<file path="config.mk">
export PLATFORM = asap7
export DESIGN_NAME = ca_scroll_renderer
export DESIGN_NICKNAME = d
export VERILOG_FILES = /design/src/rtl/ca_scroll_renderer.sv
export SDC_FILE = /design/constraint.sdc
export NUM_CORES = 1
export LEC_CHECK = 0
export ABC_AREA = 1
export BUFFER_PORTS_ARGS = -buffer_cell BUFx2_ASAP7_75t_R
export CAP_MARGIN = 20
export CORE_ASPECT_RATIO = 0.5
export CORE_MARGIN = 1
export CORE_UTILIZATION = 40
export CORNER = BC
export CTS_CLUSTER_DIAMETER = 50
export DETAILED_ROUTE_END_ITERATION = 8
export PLACE_DENSITY = 0.6
export SLEW_MARGIN = 5
export SYNTH_ARGS = -nofsm -noshare
export SYNTH_HDL_FRONTEND = slang
export SYNTH_SLANG_ARGS = --single-unit
</file>
<file path="constraint.sdc">
# times in ps, capacitances in fF
create_clock -name clk -period 1000 [get_ports clk]
set_clock_uncertainty 10 [all_clocks]
set_input_delay 50 -clock clk [delete_from_list [all_inputs] [get_ports clk]]
set_output_delay 50 -clock clk [all_outputs]
set_load 2 [all_outputs]
</file>
<file path="src/rtl/ca_scroll_renderer.sv">
// Elementary cellular-automaton renderer: one CA generation per cell row, optional per-frame scroll.
// Latency: 1 clk from beam position to cell_out_o/color_out_o.
// Backpressure: none, follows the free-running pixel stream.
module ca_scroll_renderer #(
    parameter int GRID_W   = 160,
    parameter int LOG_CELL = 2,
    parameter int H_ACTIVE = 640,
    parameter int V_ACTIVE = 480,
    parameter int COLOR_W  = 6
) (
    input  logic               clk,
    input  logic               rst_n,
    input  logic [9:0]         pix_x_i,
    input  logic [9:0]         pix_y_i,
    input  logic               video_active_i,
    input  logic [7:0]         rule_i,
    input  logic               rule_load_i,
    input  logic               wrap_en_i,
    input  logic [1:0]         seed_sel_i,
    input  logic               reseed_i,
    input  logic               scroll_en_i,
    input  logic [COLOR_W-1:0] fg_color_i,
    output logic               cell_out_o,
    output logic [COLOR_W-1:0] color_out_o
);

    localparam int         PAD      = (H_ACTIVE - (GRID_W << LOG_CELL)) / 2;
    localparam logic [9:0] PAD_X    = 10'(PAD);
    localparam logic [9:0] GRID_N   = 10'(GRID_W);
    localparam logic [9:0] LAST_IDX = 10'(GRID_W - 1);
    localparam logic [9:0] V_END    = 10'(V_ACTIVE);
    localparam logic [9:0] SCROLL_Y = 10'(1 << LOG_CELL);

    logic [GRID_W-1:0]  cur_row_q, cur_row_d, top_row_q, top_row_d, next_row_q, next_row_d;
    logic               hold_q, hold_d, prev_c_q, prev_c_d, cell0_q, cell0_d;
    logic [7:0]         rule_q, rule_d, rule_nxt_q, rule_nxt_d;
    logic               rule_pend_q, rule_pend_d, reseed_pend_q, reseed_pend_d;
    logic [15:0]        lfsr_q, lfsr_d, lfsr_w;
    logic [GRID_W-1:0]  seed_row;
    logic               cell_q, cell_d;
    logic [COLOR_W-1:0] color_q, color_d;

    logic [9:0] rel_x, idx;
    logic       in_grid, cell_en, frame_edge, line0, compute;
    logic       nb_l, nb_r, new_cell;

    // Pixels left of the grid wrap rel_x to a large value, so one compare covers both sides.
    assign rel_x      = pix_x_i - PAD_X;
    assign idx        = rel_x >> LOG_CELL;
    assign in_grid    = video_active_i && (idx < GRID_N) && (pix_y_i < V_END);
    assign cell_en    = in_grid && (rel_x[LOG_CELL-1:0] == '0);
    assign frame_edge = (pix_x_i == '0) && (pix_y_i == V_END);
    assign line0      = (pix_y_i == '0);
    assign compute    = (pix_y_i[LOG_CELL-1:0] == '0) && !line0;

    // cur_row_q[0] is this cell of the previous row; cell 0 is overwritten by the time the last cell needs it.
    assign nb_l = (idx == '0)      ? (wrap_en_i & cur_row_q[GRID_W-1]) : prev_c_q;
    assign nb_r = (idx == LAST_IDX) ? (wrap_en_i & cell0_q)            : cur_row_q[1];

    always_comb begin
        new_cell = cur_row_q[0];
        if (line0)
            new_cell = top_row_q[0];
        else if (compute)
            new_cell = rule_q[{nb_l, cur_row_q[0], nb_r}];
    end

    always_comb begin
        seed_row = '0;
        lfsr_w   = lfsr_q;
        case (seed_sel_i)
            2'b00: seed_row[GRID_W/2] = 1'b1;
            2'b01: seed_row[0] = 1'b1;
            2'b10: begin
                for (int i = 0; i < GRID_W; i++) begin
                    seed_row[i] = lfsr_w[0];
                    lfsr_w = {lfsr_w[0] ^ lfsr_w[2] ^ lfsr_w[3] ^ lfsr_w[5], lfsr_w[15:1]};
                end
            end
            default: seed_row = '0;
        endcase
    end

    always_comb begin
        cur_row_d     = cur_row_q;
        top_row_d     = top_row_q;
        next_row_d    = next_row_q;
        hold_d        = hold_q;
        prev_c_d      = prev_c_q;
        cell0_d       = cell0_q;
        rule_d        = rule_q;
        rule_nxt_d    = rule_nxt_q;
        rule_pend_d   = rule_pend_q;
        reseed_pend_d = reseed_pend_q;
        lfsr_d        = lfsr_q;
        if (cell_en) begin
            cur_row_d = {new_cell, cur_row_q[GRID_W-1:1]};
            hold_d    = new_cell;
            prev_c_d  = cur_row_q[0];
            if (idx == '0)
                cell0_d = cur_row_q[0];
            if (line0)
                top_row_d = {top_row_q[0], top_row_q[GRID_W-1:1]};
            if (pix_y_i == SCROLL_Y)
                next_row_d = {new_cell, next_row_q[GRID_W-1:1]};
        end
        if (frame_edge) begin
            if (rule_pend_q) begin
                rule_d      = rule_nxt_q;
                rule_pend_d = 1'b0;
            end
            if (reseed_pend_q) begin
                top_row_d     = seed_row;
                reseed_pend_d = 1'b0;
                if (seed_sel_i == 2'b10)
                    lfsr_d = lfsr_w;
            end else if (scroll_en_i) begin
                top_row_d = next_row_q;
            end
        end
        // Requests arriving on the boundary cycle stay pending for the following frame.
        if (rule_load_i) begin
            rule_nxt_d  = rule_i;
            rule_pend_d = 1'b1;
        end
        if (reseed_i)
            reseed_pend_d = 1'b1;
        cell_d  = in_grid && (cell_en ? new_cell : hold_q);
        color_d = cell_d ? fg_color_i : '0;
    end

    always_ff @(posedge clk) begin
        if (!rst_n) begin
            cur_row_q     <= '0;
            top_row_q     <= '0;
            next_row_q    <= '0;
            hold_q        <= 1'b0;
            prev_c_q      <= 1'b0;
            cell0_q       <= 1'b0;
            rule_q        <= 8'd30;
            rule_nxt_q    <= 8'd30;
            rule_pend_q   <= 1'b0;
            reseed_pend_q <= 1'b1;
            lfsr_q        <= 16'hACE1;
            cell_q        <= 1'b0;
            color_q       <= '0;
        end else begin
            cur_row_q     <= cur_row_d;
            top_row_q     <= top_row_d;
            next_row_q    <= next_row_d;
            hold_q        <= hold_d;
            prev_c_q      <= prev_c_d;
            cell0_q       <= cell0_d;
            rule_q        <= rule_d;
            rule_nxt_q    <= rule_nxt_d;
            rule_pend_q   <= rule_pend_d;
            reseed_pend_q <= reseed_pend_d;
            lfsr_q        <= lfsr_d;
            cell_q        <= cell_d;
            color_q       <= color_d;
        end
    end

    assign cell_out_o  = cell_q;
    assign color_out_o = color_q;

endmodule

</file>
Word level (Yosys, flattened, before mapping). Cells that the tools add are included.

Input bits: 43. Logic and storage cells: 542. Output and inout port bits: 7. Register bits: 524.

Bitwise logic cells: 483. Multiplexer cells: 18. Magnitude comparators: 3. Reduce and logical (&&, ||, !) cells: 20. Equality and inequality tests: 5.

Operator list (count): 160-bit 2-to-1 mux (5); 1-bit bitwise XOR (480); 79-bit 2-to-1 mux (2); 10-bit logical NOT (3); 10-bit by 3-bit equality test with 1-bit output, second input constant (1); 10-bit by 9-bit equality test with 1-bit output, second input constant (1); 10-bit by 9-bit less-than comparator with 1-bit output, second input constant (1); 8-bit equality test, second input constant (1); 8-bit less-than comparator, second input constant (1); 1-bit 2-to-1 mux (8); 2-bit AND reduction (4); 1-bit logical AND (6); 2-bit logical NOT (3); 3-bit by 4-bit less-than comparator with 1-bit output, second input constant (1); 1-bit case mux with 2 select lines (2); 1-bit binary-select mux with 3-bit select (1); 3-bit AND reduction (1); 1-bit AND (2); 2-bit by 1-bit equality test with 1-bit output, second input constant (1); 2-bit equality test, second input constant (1); 2-bit nonzero test (1); 2-bit OR reduction (1); 1-bit logical NOT (1); 1-bit inverter (1).

Longest topological paths before layout. Gate-level depths: netlist of run 1.

Word-level depth: 36. Gate-level depth with buffers: 48. Gate-level depth less buffers: 48.

Least setup slack after synthesis of run 1. OpenSTA, ideal clock, no wires.

Kind: register to register. Start point: reg lfsr_q[15]. End point: reg lfsr_q[11]. Path slack: 75.6 ps. Arrival: 899.3 ps. Path buffers: 0. Cell stages (with the launch flop): 31. Library setup time: 15.1 ps. Required time: 974.9 ps. Period minus slack after synthesis: 924.4 ps. Path through: DFFHQNx1 -> XOR2x2 -> XOR2x2 -> XOR2x2 -> XOR2x2 -> XOR2x1 -> XOR2x2 -> XOR2x1 -> XOR2x2 -> XOR2x2 -> XOR2x1 -> INVx1 -> XOR2x2 -> XOR2x2 -> XOR2x2 -> XOR2x2 -> XOR2x2 -> XOR2x2 -> XOR2x2 -> XOR2x2 -> INVx2 -> NOR2x2 -> NOR2x2 -> XOR2x2 -> XNOR2x2 -> XOR2x2 -> XOR2x2 -> XOR2x2 -> XOR2x1 -> AO21x1 -> OAI21x1.

Cells in the longest elaborated chain, start to end: 33. Elaborated cells between the ends (all ways): 337. Those cells by class: 337 x bitwise.

RTL lines: start, declared (line 38) `logic [15:0] lfsr_q, lfsr_d, lfsr_w;`; start signal, assigned (line 158) `lfsr_q <= lfsr_d;`; 1-bit bitwise XOR (32 in a row) (line 77) `lfsr_w = {lfsr_w[0] ^ lfsr_w[2] ^ lfsr_w[3] ^ lfsr_w[5], lfsr_w[15:1]};`; 1-bit bitwise XOR * (line 77).

Mark *: on every way between the ends. The rest lies on a longest branch, timed or not. A chain may end at the register's enable or synchronous reset.

Worst setup path after layout of run 1.
Start point: reg lfsr_q[3]. End point: reg lfsr_q[12].

Cells in the longest elaborated chain, start to end: 35. Elaborated cells between the ends (all ways): 365. Those cells by class: 365 x bitwise.

RTL lines (line): 1-bit bitwise XOR (34 in a row) (77); 1-bit bitwise XOR * (77).

Marked as above.

==> impl_metrics.sql, run 1 <==
INSERT INTO impl_metrics (metric_group, metric, value, unit) VALUES
('finish', 'num_antenna_cells', '0', ''),
('critical_path', 'worstReg2RegEnd', 'lfsr_q[12]', ''),
('hold_path', 'holdPathStages', '5', ''),
('clock_tree', 'tritoncts', 'done', ''),
('clock_tree', 'clock_sinks', '524', ''),
('finish', 'n_fill_cell', '6350', ''),
('floorplanning', 'die_area', '1449', 'um^2'),
('power_and_ir_drop', 'power-per-cell-area', '4766', 'nW/um^2'),
('logic_synthesis', 'synth_cell_types', '33', ''),
('clock_tree', 'clk_latency', '74', 'ps'),
('timing', 'max_clock_freq', '1.028', 'GHz'),
('finish', 'multi_input_combinational_cell_area', '332.5', 'um^2'),
('critical_path', 'cp_slowest_stage_delay', '49', 'ps'),
('place', 'port_buffers', '49', ''),
('global_routing', 'grt_max_degree', '163', ''),
('logic_synthesis', 'synthesized_netlist_net_count', '4317', ''),
('critical_path', 'worst_path_dominant_cell_family', 'XOR/XNOR gates', ''),
('timing', 'worst_slew_pin_slew', '326.4', 'ps'),
('timing', 'worst_slew_margin_rel', '-2.008', '%'),
('critical_path', 'worstRegToRegCells', '38', ''),
('finish', 'layout-area-overhead-vs-synth', '4.702', '%'),
('timing', 'finalSetupViolations', '0', ''),
('global_routing', 'grt_busiest_layer', 'M2', ''),
('power_and_ir_drop', 'worst_ir_drop_vdd', '0.004404', 'V'),
('logic_synthesis', 'syn-instance-count', '4274', ''),
('critical_path', 'worst_path_max_delay_cell', 'DFFHQNx1_ASAP7_75t_R', ''),
('global_routing', 'grt_pass1_wl', '17.06', 'mm'),
('floorplanning', 'io_pins', '50', ''),
('timing', 'setup_slack', '27.47', 'ps'),
('finish', 'finish.utilization', '42.46', '%'),
('status', 'failed_checks', 'slew limit', ''),
('status', 'outcome', 'finished, violations left', ''),
('floorplanning', 'placement_rows', '93', ''),
('drt', 'vias', '36360', ''),
('global_routing', 'groute.layer.m2.usage', '23.10', '%'),
('critical_path', 'cp_common_cell', 'XOR2x2_ASAP7_75t_R', ''),
('clock_tree', 'htree_levels', '1', ''),
('critical_path', 'critPathCaptureType', 'flip-flop', ''),
('drt', 'detailedRoute.firstIterationViolations', '680', ''),
('critical_path', 'path_buf_inv', '3', ''),
('power_and_ir_drop', 'power_leakage', '387.7', 'nW'),
('critical_path', 'worstPathArrival', '1016', 'ps'),
('timing', 'totalNegativeSetupSlack', '0', 'ps'),
('drt', 'drt_pre_antenna_iters', '4', ''),
('critical_path', 'timing.critical_path.from_type', 'flip-flop', ''),
('global_routing', 'first_global_vias', '32950', ''),
('place', 'dpl.hpwl', '7.687', 'mm'),
('place', 'gp_congestion', '0.6037', ''),
('global_routing', 'track_usage', '8.763', '%'),
('clock_tree', 'cts-buffers-inserted', '27', ''),
('logic_synthesis', 'synth_area', '516.9', 'um^2'),
('place', 'preCtsSetupSlack', '-0.3095', 'ps'),
('timing', 'final-max-slew-violation-count', '16', ''),
('drt', 'route.final.wire_length', '10.82', 'mm'),
('drt', 'detail_route.vias_per_cell', '8.014', ''),
('drt', 'routed_wire_length_per_instance', '2.384', 'um'),
('critical_path', 'worst-r2r-setup-slack', '27', 'ps'),
('hold_path', 'worstHoldStart', 'fg_color_i[5]', ''),
('critical_path', 'crit-reg2reg-launch', 'lfsr_q[3]', ''),
('critical_path', 'timing.setup.critical_path_class', 'flip-flop to flip-flop', ''),
('logic_synthesis', 'synth.yosys.warnings', '1', ''),
('timing', 'timing.final.crit_share', '97.25', '%'),
('timing', 'holdWs', '10.89', 'ps'),
('finish', 'layout.nets', '4278', ''),
('hold_path', 'holdCritPathClass', 'input port to flip-flop', ''),
('floorplanning', 'placeable_core_region', '1275', 'um^2'),
('timing', 'final-hold-violation-count', '0', ''),
('drt', 'count_of_unresolved_drc_violations_after_routing', '0', ''),
('global_routing', 'grtUsagem4', '1.162', '%'),
('floorplanning', 'y_dimension_of_the_die', '27.42', 'um'),
('drt', 'ant_nets', '0', '');
[where the power goes]
part | switching (mW) | internal, mW | total, mW
combinational | 0.630 | 0.405 | 1.04
sequential | 0.00461 | 0.798 | 0.803
clock | 0.308 | 0.433 | 0.742
total | 0.943 | 1.64 | 2.58
[registers in the layout, indices dropped and copies added (netlist names)]
register	count
cur_row_q	160
cell_out_o	1
rule_q	8
reseed_pend_q	1
top_row_q	160
rule_pend_q	1
rule_nxt_q	8
lfsr_q	16
next_row_q	160
hold_q	1
cell0_q	1
color_out_o	6
prev_c_q	1
[final cells by class]
class                      instances  share of cell area, %
multi-input combinational       3157                  61.44
sequential                       524                  28.24
inverter                         351                  2.942
timing repair buffer             174                  2.796
clock buffer                      39                  2.602
tap                              281                  1.514
clock inverter                    11                 0.4633
[through the flow]
| step | power, mW | cell area, um^2 | std cells |
|---|---|---|---|
| detailed placement | 1.850 | 517.0 | 4414 |
| finish | 2.580 | 541.2 | 4537 |
| CTS | 2.580 | 537.3 | 4515 |
| global placement | 1.838 | 516.3 | 4412 |
| global route | 2.653 | 541.2 | 4537 |
| floorplan | 1.752 | 516.9 | 4274 |
[timing repair]
| item | in CTS | in global routing |
|---|---|---|
| setup buffers | 0 | 20 |
| endpoints found under the hold margin | 19 | 0 |
| pin swaps | 0 | 14 |
| resized for setup | 1 | 33 |
| endpoints found under the setup margin | 3 | 17 |
| hold buffers | 51 | 0 |
[cell usage in the layout (no fill, tap or decap), drive strengths merged, types with 25 or more instances in the layout]
cell,instances
AOI21,619
AO21,633
BUF,213
DFFHQN,524
AND3,104
NAND2,502
OAI21,320
AND2,25
NOR2,265
OA21,430
INV,357
XOR2,197
[worst reg2reg max path, delay by kind of cell, from the launching register on]
| kind | cells | stage delay [ps] |
|---|---|---|
| AOI/OAI and AO/OA | 7 | 104 |
| xor gates and xnor gates | 15 | 494 |
| buffers and inverters | 3 | 55 |
| and+or+nand+nor | 13 | 246 |
| DFF | 1 | 49 |
[layer usage]
metal  vias up  wire length, um
M1       14330                -
M2       20520             4825
M3        1371             5137
M4         131              703
M5           0              150
M6           0                0
M7           -                0
[worst max path at each step]
stage,cells after the start,endpoint,from
6_report,38,lfsr_q[12],lfsr_q[3]
4_1_cts,39,lfsr_q[12],lfsr_q[2]
5_1_grt,40,lfsr_q[14],lfsr_q[5]
3_3_place_gp,39,lfsr_q[12],lfsr_q[3]
2_1_floorplan,30,lfsr_q[11],lfsr_q[15]
3_5_place_dp,37,lfsr_q[11],lfsr_q[3]
[synth_stat cells, drive strengths merged]
cell type	count
NAND3	15
OAI21	320
OA22	3
AOI211	2
XOR2	197
OR5	2
OR2	2
OR4	1
BUF	242
NOR3	1
AND2	25
AO21	633
XNOR2	21
NOR2	265
AND4	1
DFFHQN	524
NAND2	502
AND5	4
AO221	1
INV	351
AOI221	1
AND3	104
OA21	430
OA211	8
AOI21	619
[cells by family (layout without fill, tap and decap cells)]
| logic type | count (synthesis) | after routing | share of synthesized area [%] |
|---|---|---|---|
| simple gates | 922 | 922 | 16.39 |
| xor+xnor | 218 | 218 | 6.789 |
| compound gates | 2017 | 2017 | 40.79 |
| buf+inv | 593 | 575 | 6.470 |
| flops | 524 | 524 | 29.56 |
Power figures use the tool's default switching activity.
==> run 2: changes to the inputs <==
==> constraint.sdc (replaced) <==
# times in ps, capacitances in fF
create_clock -name clk -period 1150 [get_ports clk]
set_clock_uncertainty 10 [all_clocks]
set_input_delay 57.5 -clock clk [delete_from_list [all_inputs] [get_ports clk]]
set_output_delay 57.5 -clock clk [all_outputs]
set_load 2 [all_outputs]
==> run 2 against run 1 <==
Net effect: the flow still finishes with violations (slew limit); worst hold slack hardly changed; critical path depth is 4 higher; die area stayed put; design area is 1.2% lower.
==> impl_metrics.sql, run 2 (synthesis gave the netlist of run 1 again) <==
INSERT INTO impl_metrics (metric_group, metric, value, unit) VALUES
('status', 'outcome', 'finished, violations left', ''),
('status', 'failed_checks', 'slew limit', ''),
('place', 'dpl.hpwl', '7.611', 'mm'),
('critical_path', 'required', '1195', 'ps'),
('clock_tree', 'cts_root_buf', 'BUFx16f_ASAP7_75t_R', ''),
('critical_path', 'worst-r2r-setup-slack', '121', 'ps'),
('floorplanning', 'die_x', '52.84', 'um'),
('power_and_ir_drop', 'clkPwrFrac', '28.9', '%'),
('floorplanning', 'placement_rows', '93', ''),
('timing', 'final.min_clock_period', '1029', 'ps'),
('drt', 'route.final.wire_length', '10.68', 'mm'),
('place', 'gp_congestion', '0.5937', ''),
('finish', 'final_common_cell', 'AO21x1_ASAP7_75t_R', ''),
('clock_tree', 'ctsLongestPathBuffers', '3', ''),
('power_and_ir_drop', 'overall_power_consumption', '2.220', 'mW'),
('critical_path', 'timing.setup.critical_path_class', 'flip-flop to flip-flop', ''),
('critical_path', 'timing.critical_path.from_type', 'flip-flop', ''),
('critical_path', 'worstPathArrival', '1074', 'ps'),
('power_and_ir_drop', 'power_leakage', '379.8', 'nW'),
('critical_path', 'worst_path_dominant_cell_family', 'simple AND/OR/NAND/NOR gates', ''),
('finish', 'layout-area-overhead-vs-synth', '3.472', '%'),
('clock_tree', 'htree_levels', '1', ''),
('timing', 'totalNegativeSetupSlack', '0', 'ps'),
('critical_path', 'cp_common_cell', 'NAND2x1_ASAP7_75t_R', ''),
('place', 'place.detailed.instances', '4386', ''),
('floorplanning', 'initial_utilization', '40.56', '%'),
('critical_path', 'cp_slowest_stage_delay', '49', 'ps'),
('clock_tree', 'clock_sinks', '524', ''),
('hold_path', 'holdCritPathClass', 'input port to flip-flop', ''),
('finish', 'num_antenna_cells', '0', ''),
('critical_path', 'crit-reg2reg-launch', 'lfsr_q[3]', ''),
('critical_path', 'critical_path.startpoint', 'lfsr_q[3]', ''),
('global_routing', 'grt_overflow', '0', ''),
('power_and_ir_drop', 'cellInternalPower', '1.416', 'mW'),
('power_and_ir_drop', 'sw_frac_of_total', '36.19', '%'),
('timing', 'max_clock_freq', '0.9719', 'GHz'),
('drt', 'detailedRoute.firstIterationViolations', '711', ''),
('global_routing', 'track_usage', '8.676', '%'),
('global_routing', 'grt_max_degree', '163', ''),
('power_and_ir_drop', 'seq_power_share', '31.5', '%'),
('clock_tree', 'clk_latency', '76', 'ps'),
('finish', 'mostFrequentLayoutCells', 'AO21x1_ASAP7_75t_R, AOI21x1_ASAP7_75t_R, DFFHQNx1_ASAP7_75t_R', ''),
('floorplanning', 'y_dimension_of_the_die', '27.42', 'um'),
('drt', 'vias', '35830', ''),
('flow_run', 'count_of_maximum_capacitance_violations', '0', ''),
('clock_tree', 'cts_resized', '0', ''),
('power_and_ir_drop', 'worst_ir_drop_vdd', '0.003386', 'V'),
('finish', 'multi_input_combinational_cell_area', '331.1', 'um^2'),
('power_and_ir_drop', 'comb_power_share', '39.6', '%'),
('timing', 'final-hold-violation-count', '0', ''),
('timing', 'final-max-slew-violation-count', '16', ''),
('clock_tree', 'clk_transition_reported_paths', '18', 'ps'),
('global_routing', 'grt_pass1_wl', '16.92', 'mm'),
('finish', 'n_fill_cell', '6310', ''),
('critical_path', 'worst-path-max-fanout', '11', ''),
('power_and_ir_drop', 'power-per-cell-area', '4150', 'nW/um^2'),
('drt', 'drt_pre_antenna_iters', '5', ''),
('timing', 'finalSetupViolations', '0', ''),
('drt', 'detail_route.vias_per_cell', '7.995', ''),
('place', 'port_buffers', '49', ''),
('critical_path', 'path_buf_inv', '6', ''),
('finish', 'seq_area', '152.8', 'um^2'),
('clock_tree', 'cts_hold_repair.buffers', '43', ''),
('finish', 'finish.cell_count_without_fillers', '4482', ''),
('global_routing', 'first_global_vias', '32800', ''),
('finish', 'drive_above_1_share', '21.90', '%'),
('drt', 'count_of_unresolved_drc_violations_after_routing', '0', ''),
('clock_tree', 'cts-buffers-inserted', '27', ''),
('drt', 'ant_nets', '0', ''),
('clock_tree', 'tritoncts', 'done', ''),
('critical_path', 'critPathCaptureType', 'flip-flop', ''),
('power_and_ir_drop', 'total_net_switching_power', '803.2', 'uW'),
('timing', 'worst_slew_margin_rel', '-3.363', '%'),
('floorplanning', 'io_pins', '50', ''),
('floorplanning', 'die_area', '1449', 'um^2'),
('clock_tree', 'post-cts-setup-buffers', '0', ''),
('timing', 'holdWs', '10.93', 'ps'),
('hold_path', 'worstHoldStart', 'scroll_en_i', ''),
('drt', 'routed_wire_length_per_instance', '2.383', 'um'),
('timing', 'worst_slew_pin_slew', '330.8', 'ps'),
('finish', 'layout.nets', '4224', ''),
('timing', 'rsz0062_at_grt', 'false', ''),
('finish', 'layout_top_registers', 'cur_row_q: 160 flops, next_row_q: 160 flops, top_row_q: 160 flops', ''),
('timing', 'timing.final.crit_share', '89.47', '%'),
('critical_path', 'worst_path_max_delay_cell', 'XOR2x2_ASAP7_75t_R', ''),
('floorplanning', 'placeable_core_region', '1275', 'um^2');
-- run 2: cell types whose count changed in the layout (fill, tap and decap cells not counted), sizes merged --
cell and change:
BUF -53, CKINVDC -1, INV -1
-- run 2: power groups by stage --
| stage | Clock (mW) | Sequential, mW | Combinational (mW) |
|---|---|---|---|
| floorplan | 0 | 0.723 | 0.801 |
| global placement | 0 | 0.723 | 0.867 |
| detailed placement | 0 | 0.723 | 0.876 |
| CTS | 0.651 | 0.699 | 0.879 |
| global route | 0.671 | 0.697 | 0.917 |
| finish | 0.642 | 0.698 | 0.879 |
-- run 2: worst register-to-register path, delay by kind of cell, from the launching register on --
family | cells | stage delay (ps)
compound gates | 9 | 144
flops | 1 | 49
simple gates | 19 | 411
xor+xnor | 8 | 291
buf+inv | 6 | 106
-- run 2: layout make-up --
class                   count  share of cell area, %
clock buffers              40                  2.631
well taps                 281                  1.532
clock inverters             9                 0.3925
multi-input cells        3157                  61.90
repair buffers            120                  2.012
inverters                 351                  2.966
flip-flops and latches    524                  28.57
-- run 2: metal layers --
layer | vias to the layer above | wire length (um) | global-route usage (%)
M1 | 14220 | - | -
M2 | 20160 | 4804 | 22.83
M3 | 1329 | 5065 | 17.21
M4 | 119 | 667 | 1.227
M5 | 0 | 144 | 0.7590
M6 | 0 | 0 | 0
M7 | - | 0 | 0
-- run 2: final timing paths --
check                           cells after the start            end
worst max-delay path                               42     lfsr_q[12]
worst min-delay path                                4   top_row_q[0]
worst max register to register                     42     lfsr_q[12]
worst min register to register                      1  cur_row_q[60]
-- run 2: through the flow --
step | worst slack [ps] | area (um^2) | utilization, %
3_3_place_gp | 145.0 | 514.0 | 40.32
6_report | 121.1 | 534.9 | 41.96
2_1_floorplan | 225.6 | 516.9 | -
4_1_cts | 130.1 | 533.6 | 41.86
5_1_grt | 86.07 | 534.9 | 41.96
3_5_place_dp | 136.9 | 514.3 | 40.35
==> run 3: changes to the inputs <==
--- a/config.mk
+++ b/config.mk
@@ -6,7 +6,7 @@
 export NUM_CORES = 1
 export LEC_CHECK = 0
 export ABC_AREA = 1
-export BUFFER_PORTS_ARGS = -buffer_cell BUFx2_ASAP7_75t_R
+export BUFFER_PORTS_ARGS = -buffer_cell BUFx4_ASAP7_75t_R
 export CAP_MARGIN = 20
 export CORE_ASPECT_RATIO = 0.5
 export CORE_MARGIN = 1
==> run 3 against run 2 <==
Net effect: the run still ends with slew limit unresolved; largest power group unchanged; non-clock buffer count decreased by 12; sequential share of layout area increased by 0.055 points; total power decreased by 0.85%; design area decreased by 0.19%; worst setup slack improved by 0.76 ps; sequential power about the same.
==> impl_metrics.sql, run 3 (synthesis gave the netlist of run 1 again) <==
INSERT INTO impl_metrics (metric_group, metric, value, unit) VALUES
('drt', 'count_of_unresolved_drc_violations_after_routing', '0', ''),
('finish', 'n_fill_cell', '6233', ''),
('timing', 'rsz0062_at_grt', 'false', ''),
('drt', 'route.final.wire_length', '10.69', 'mm'),
('hold_path', 'worstHoldStart', 'fg_color_i[0]', ''),
('finish', 'seq_area', '152.8', 'um^2'),
('finish', 'layout.nets', '4211', ''),
('power_and_ir_drop', 'worst_ir_drop_vdd', '0.003371', 'V'),
('floorplanning', 'die_area', '1449', 'um^2'),
('flow_run', 'count_of_maximum_capacitance_violations', '0', ''),
('critical_path', 'worst_path_max_delay_cell', 'DFFHQNx1_ASAP7_75t_R', ''),
('status', 'failed_checks', 'slew limit', ''),
('timing', 'final-hold-violation-count', '0', ''),
('finish', 'final_area', '533.8', 'um^2'),
('drt', 'm4RoutedLength', '621', 'um'),
('floorplanning', 'die_x', '52.84', 'um'),
('clock_tree', 'htree_levels', '1', ''),
('floorplanning', 'y_dimension_of_the_die', '27.42', 'um'),
('finish', 'layout_top_registers', 'cur_row_q: 160 flops, next_row_q: 160 flops, top_row_q: 160 flops', ''),
('global_routing', 'grt_max_degree', '163', ''),
('critical_path', 'worstReg2RegEnd', 'lfsr_q[12]', ''),
('clock_tree', 'clk_latency', '71', 'ps'),
('clock_tree', 'cts_root_buf', 'BUFx16f_ASAP7_75t_R', ''),
('floorplanning', 'placement_rows', '93', ''),
('finish', 'drive_above_1_share', '21.64', '%'),
('clock_tree', 'clk_transition_reported_paths', '15', 'ps'),
('critical_path', 'worstRegToRegCells', '39', ''),
('clock_tree', 'cts_hold_repair.buffers', '34', ''),
('power_and_ir_drop', 'power-per-cell-area', '4123', 'nW/um^2'),
('floorplanning', 'placeable_core_region', '1275', 'um^2'),
('critical_path', 'timing.critical_path.from_type', 'flip-flop', ''),
('critical_path', 'worst-r2r-setup-slack', '122', 'ps'),
('finish', 'finish.utilization', '41.88', '%'),
('critical_path', 'cp_common_cell', 'XOR2x2_ASAP7_75t_R', ''),
('drt', 'ant_nets', '0', ''),
('critical_path', 'cp_slowest_stage_delay', '49', 'ps'),
('place', 'gp_congestion', '0.5892', ''),
('clock_tree', 'cts_resized', '0', ''),
('hold_path', 'holdPathStages', '4', ''),
('status', 'outcome', 'finished, violations left', ''),
('critical_path', 'worstPathArrival', '1073', 'ps'),
('finish', 'num_antenna_cells', '0', ''),
('finish', 'final_common_cell', 'AO21x1_ASAP7_75t_R', ''),
('global_routing', 'grt_pass1_wl', '16.89', 'mm'),
('drt', 'drt_pre_antenna_iters', '4', ''),
('hold_path', 'holdCritPathClass', 'input port to flip-flop', ''),
('drt', 'vias', '35680', ''),
('clock_tree', 'clock_sinks', '524', ''),
('drt', 'wire_length_the_detailed_router_placed_on_m2', '4.842', 'mm'),
('critical_path', 'crit-reg2reg-launch', 'lfsr_q[3]', ''),
('global_routing', 'track_usage', '8.659', '%'),
('finish', 'mostFrequentLayoutCells', 'AO21x1_ASAP7_75t_R, AOI21x1_ASAP7_75t_R, DFFHQNx1_ASAP7_75t_R', ''),
('critical_path', 'required', '1194', 'ps'),
('global_routing', 'first_global_vias', '32670', ''),
('finish', 'layout-area-overhead-vs-synth', '3.272', '%'),
('drt', 'route.m3.wl', '5.070', 'mm'),
('drt', 'detailedRoute.firstIterationViolations', '697', ''),
('critical_path', 'worst-path-max-fanout', '11', ''),
('floorplanning', 'io_pins', '50', ''),
('critical_path', 'timing.setup.critical_path_class', 'flip-flop to flip-flop', ''),
('timing', 'max_clock_freq', '0.9726', 'GHz'),
('place', 'dpl.hpwl', '7.612', 'mm'),
('clock_tree', 'ctsLongestPathBuffers', '3', ''),
('floorplanning', 'initial_utilization', '40.56', '%'),
('timing', 'final.min_clock_period', '1028', 'ps'),
('place', 'port_buffers', '49', ''),
('timing', 'worst_slew_pin_slew', '381.2', 'ps'),
('clock_tree', 'cts-buffers-inserted', '26', ''),
('global_routing', 'grt_overflow', '0', ''),
('hold_path', 'hold_end', 'color_out_o[0]', ''),
('critical_path', 'critPathCaptureType', 'flip-flop', ''),
('drt', 'detail_route.vias_per_cell', '7.985', ''),
('power_and_ir_drop', 'power_leakage', '378.5', 'nW'),
('timing', 'worst_slew_margin_rel', '-19.13', '%'),
('finish', 'multi_input_combinational_cell_area', '331.1', 'um^2'),
('drt', 'routed_wire_length_per_instance', '2.392', 'um'),
('timing', 'finalSetupViolations', '0', ''),
('timing', 'final-max-slew-violation-count', '63', ''),
('clock_tree', 'post-cts-setup-buffers', '0', ''),
('timing', 'timing.final.crit_share', '89.40', '%'),
('clock_tree', 'tritoncts', 'done', ''),
('timing', 'totalNegativeSetupSlack', '0', 'ps'),
('place', 'place_area', '515.3', 'um^2');
run 3: changes by cell type in the layout (fill, tap and decap cells not counted), sizes merged:
cell	delta
BUF	-14
CKINVDC	-1
INV	+1
run 3: per-stage QoR:
stage	setup slack (ps)	total power, mW	instances	hold slack (ps)
5_1_grt	82.90	2.267	4468	10.04
3_3_place_gp	145.0	1.595	4384	24.88
6_report	121.9	2.201	4468	15.25
3_5_place_dp	135.5	1.605	4384	25.02
2_1_floorplan	225.6	1.524	4274	24.02
4_1_cts	131.7	2.210	4465	1.159
run 3: worst max-delay path by stage:
stage | endpoint | slack (ps) | from
after detailed placement | lfsr_q[11] | 135 | lfsr_q[3]
after CTS | lfsr_q[12] | 132 | lfsr_q[3]
after floorplan | lfsr_q[11] | 226 | lfsr_q[15]
after global placement | lfsr_q[12] | 145 | lfsr_q[3]
after global routing | lfsr_q[12] | 83 | lfsr_q[3]
final | lfsr_q[12] | 122 | lfsr_q[3]
run 3: critical path: cells and delay by family (launching register included):
kind / cells / cell delay (ps)
simple gates: 13 / 288
xor+xnor: 11 / 385
compound gates: 12 / 210
flops: 1 / 49
buf+inv: 3 / 43
run 3: final cells by class:
class                   count  area share (%)
clock buffers              38           2.526
clock inverters             9          0.3059
inverters                 351           2.972
multi-input cells        3157           62.02
flip-flops and latches    524           28.62
well taps                 281           1.535
repair buffers            108           2.018
run 3: where the power goes:
part | internal [mW] | switching [mW]
Combinational | 0.349 | 0.537
Clock | 0.357 | 0.259
Sequential | 0.694 | 0.00404
Total | 1.40 | 0.799
run 3: layer usage:
| metal | part of all wire [%] | track usage [%] | vias up |
|---|---|---|---|
| M7 | 0 | 0 | - |
| M6 | 0 | 0 | 0 |
| M5 | 1.4 | 0.8081 | 2 |
| M4 | 5.8 | 1.206 | 127 |
| M3 | 47 | 17.07 | 1272 |
| M2 | 45 | 22.90 | 20080 |
| M1 | - | - | 14200 |
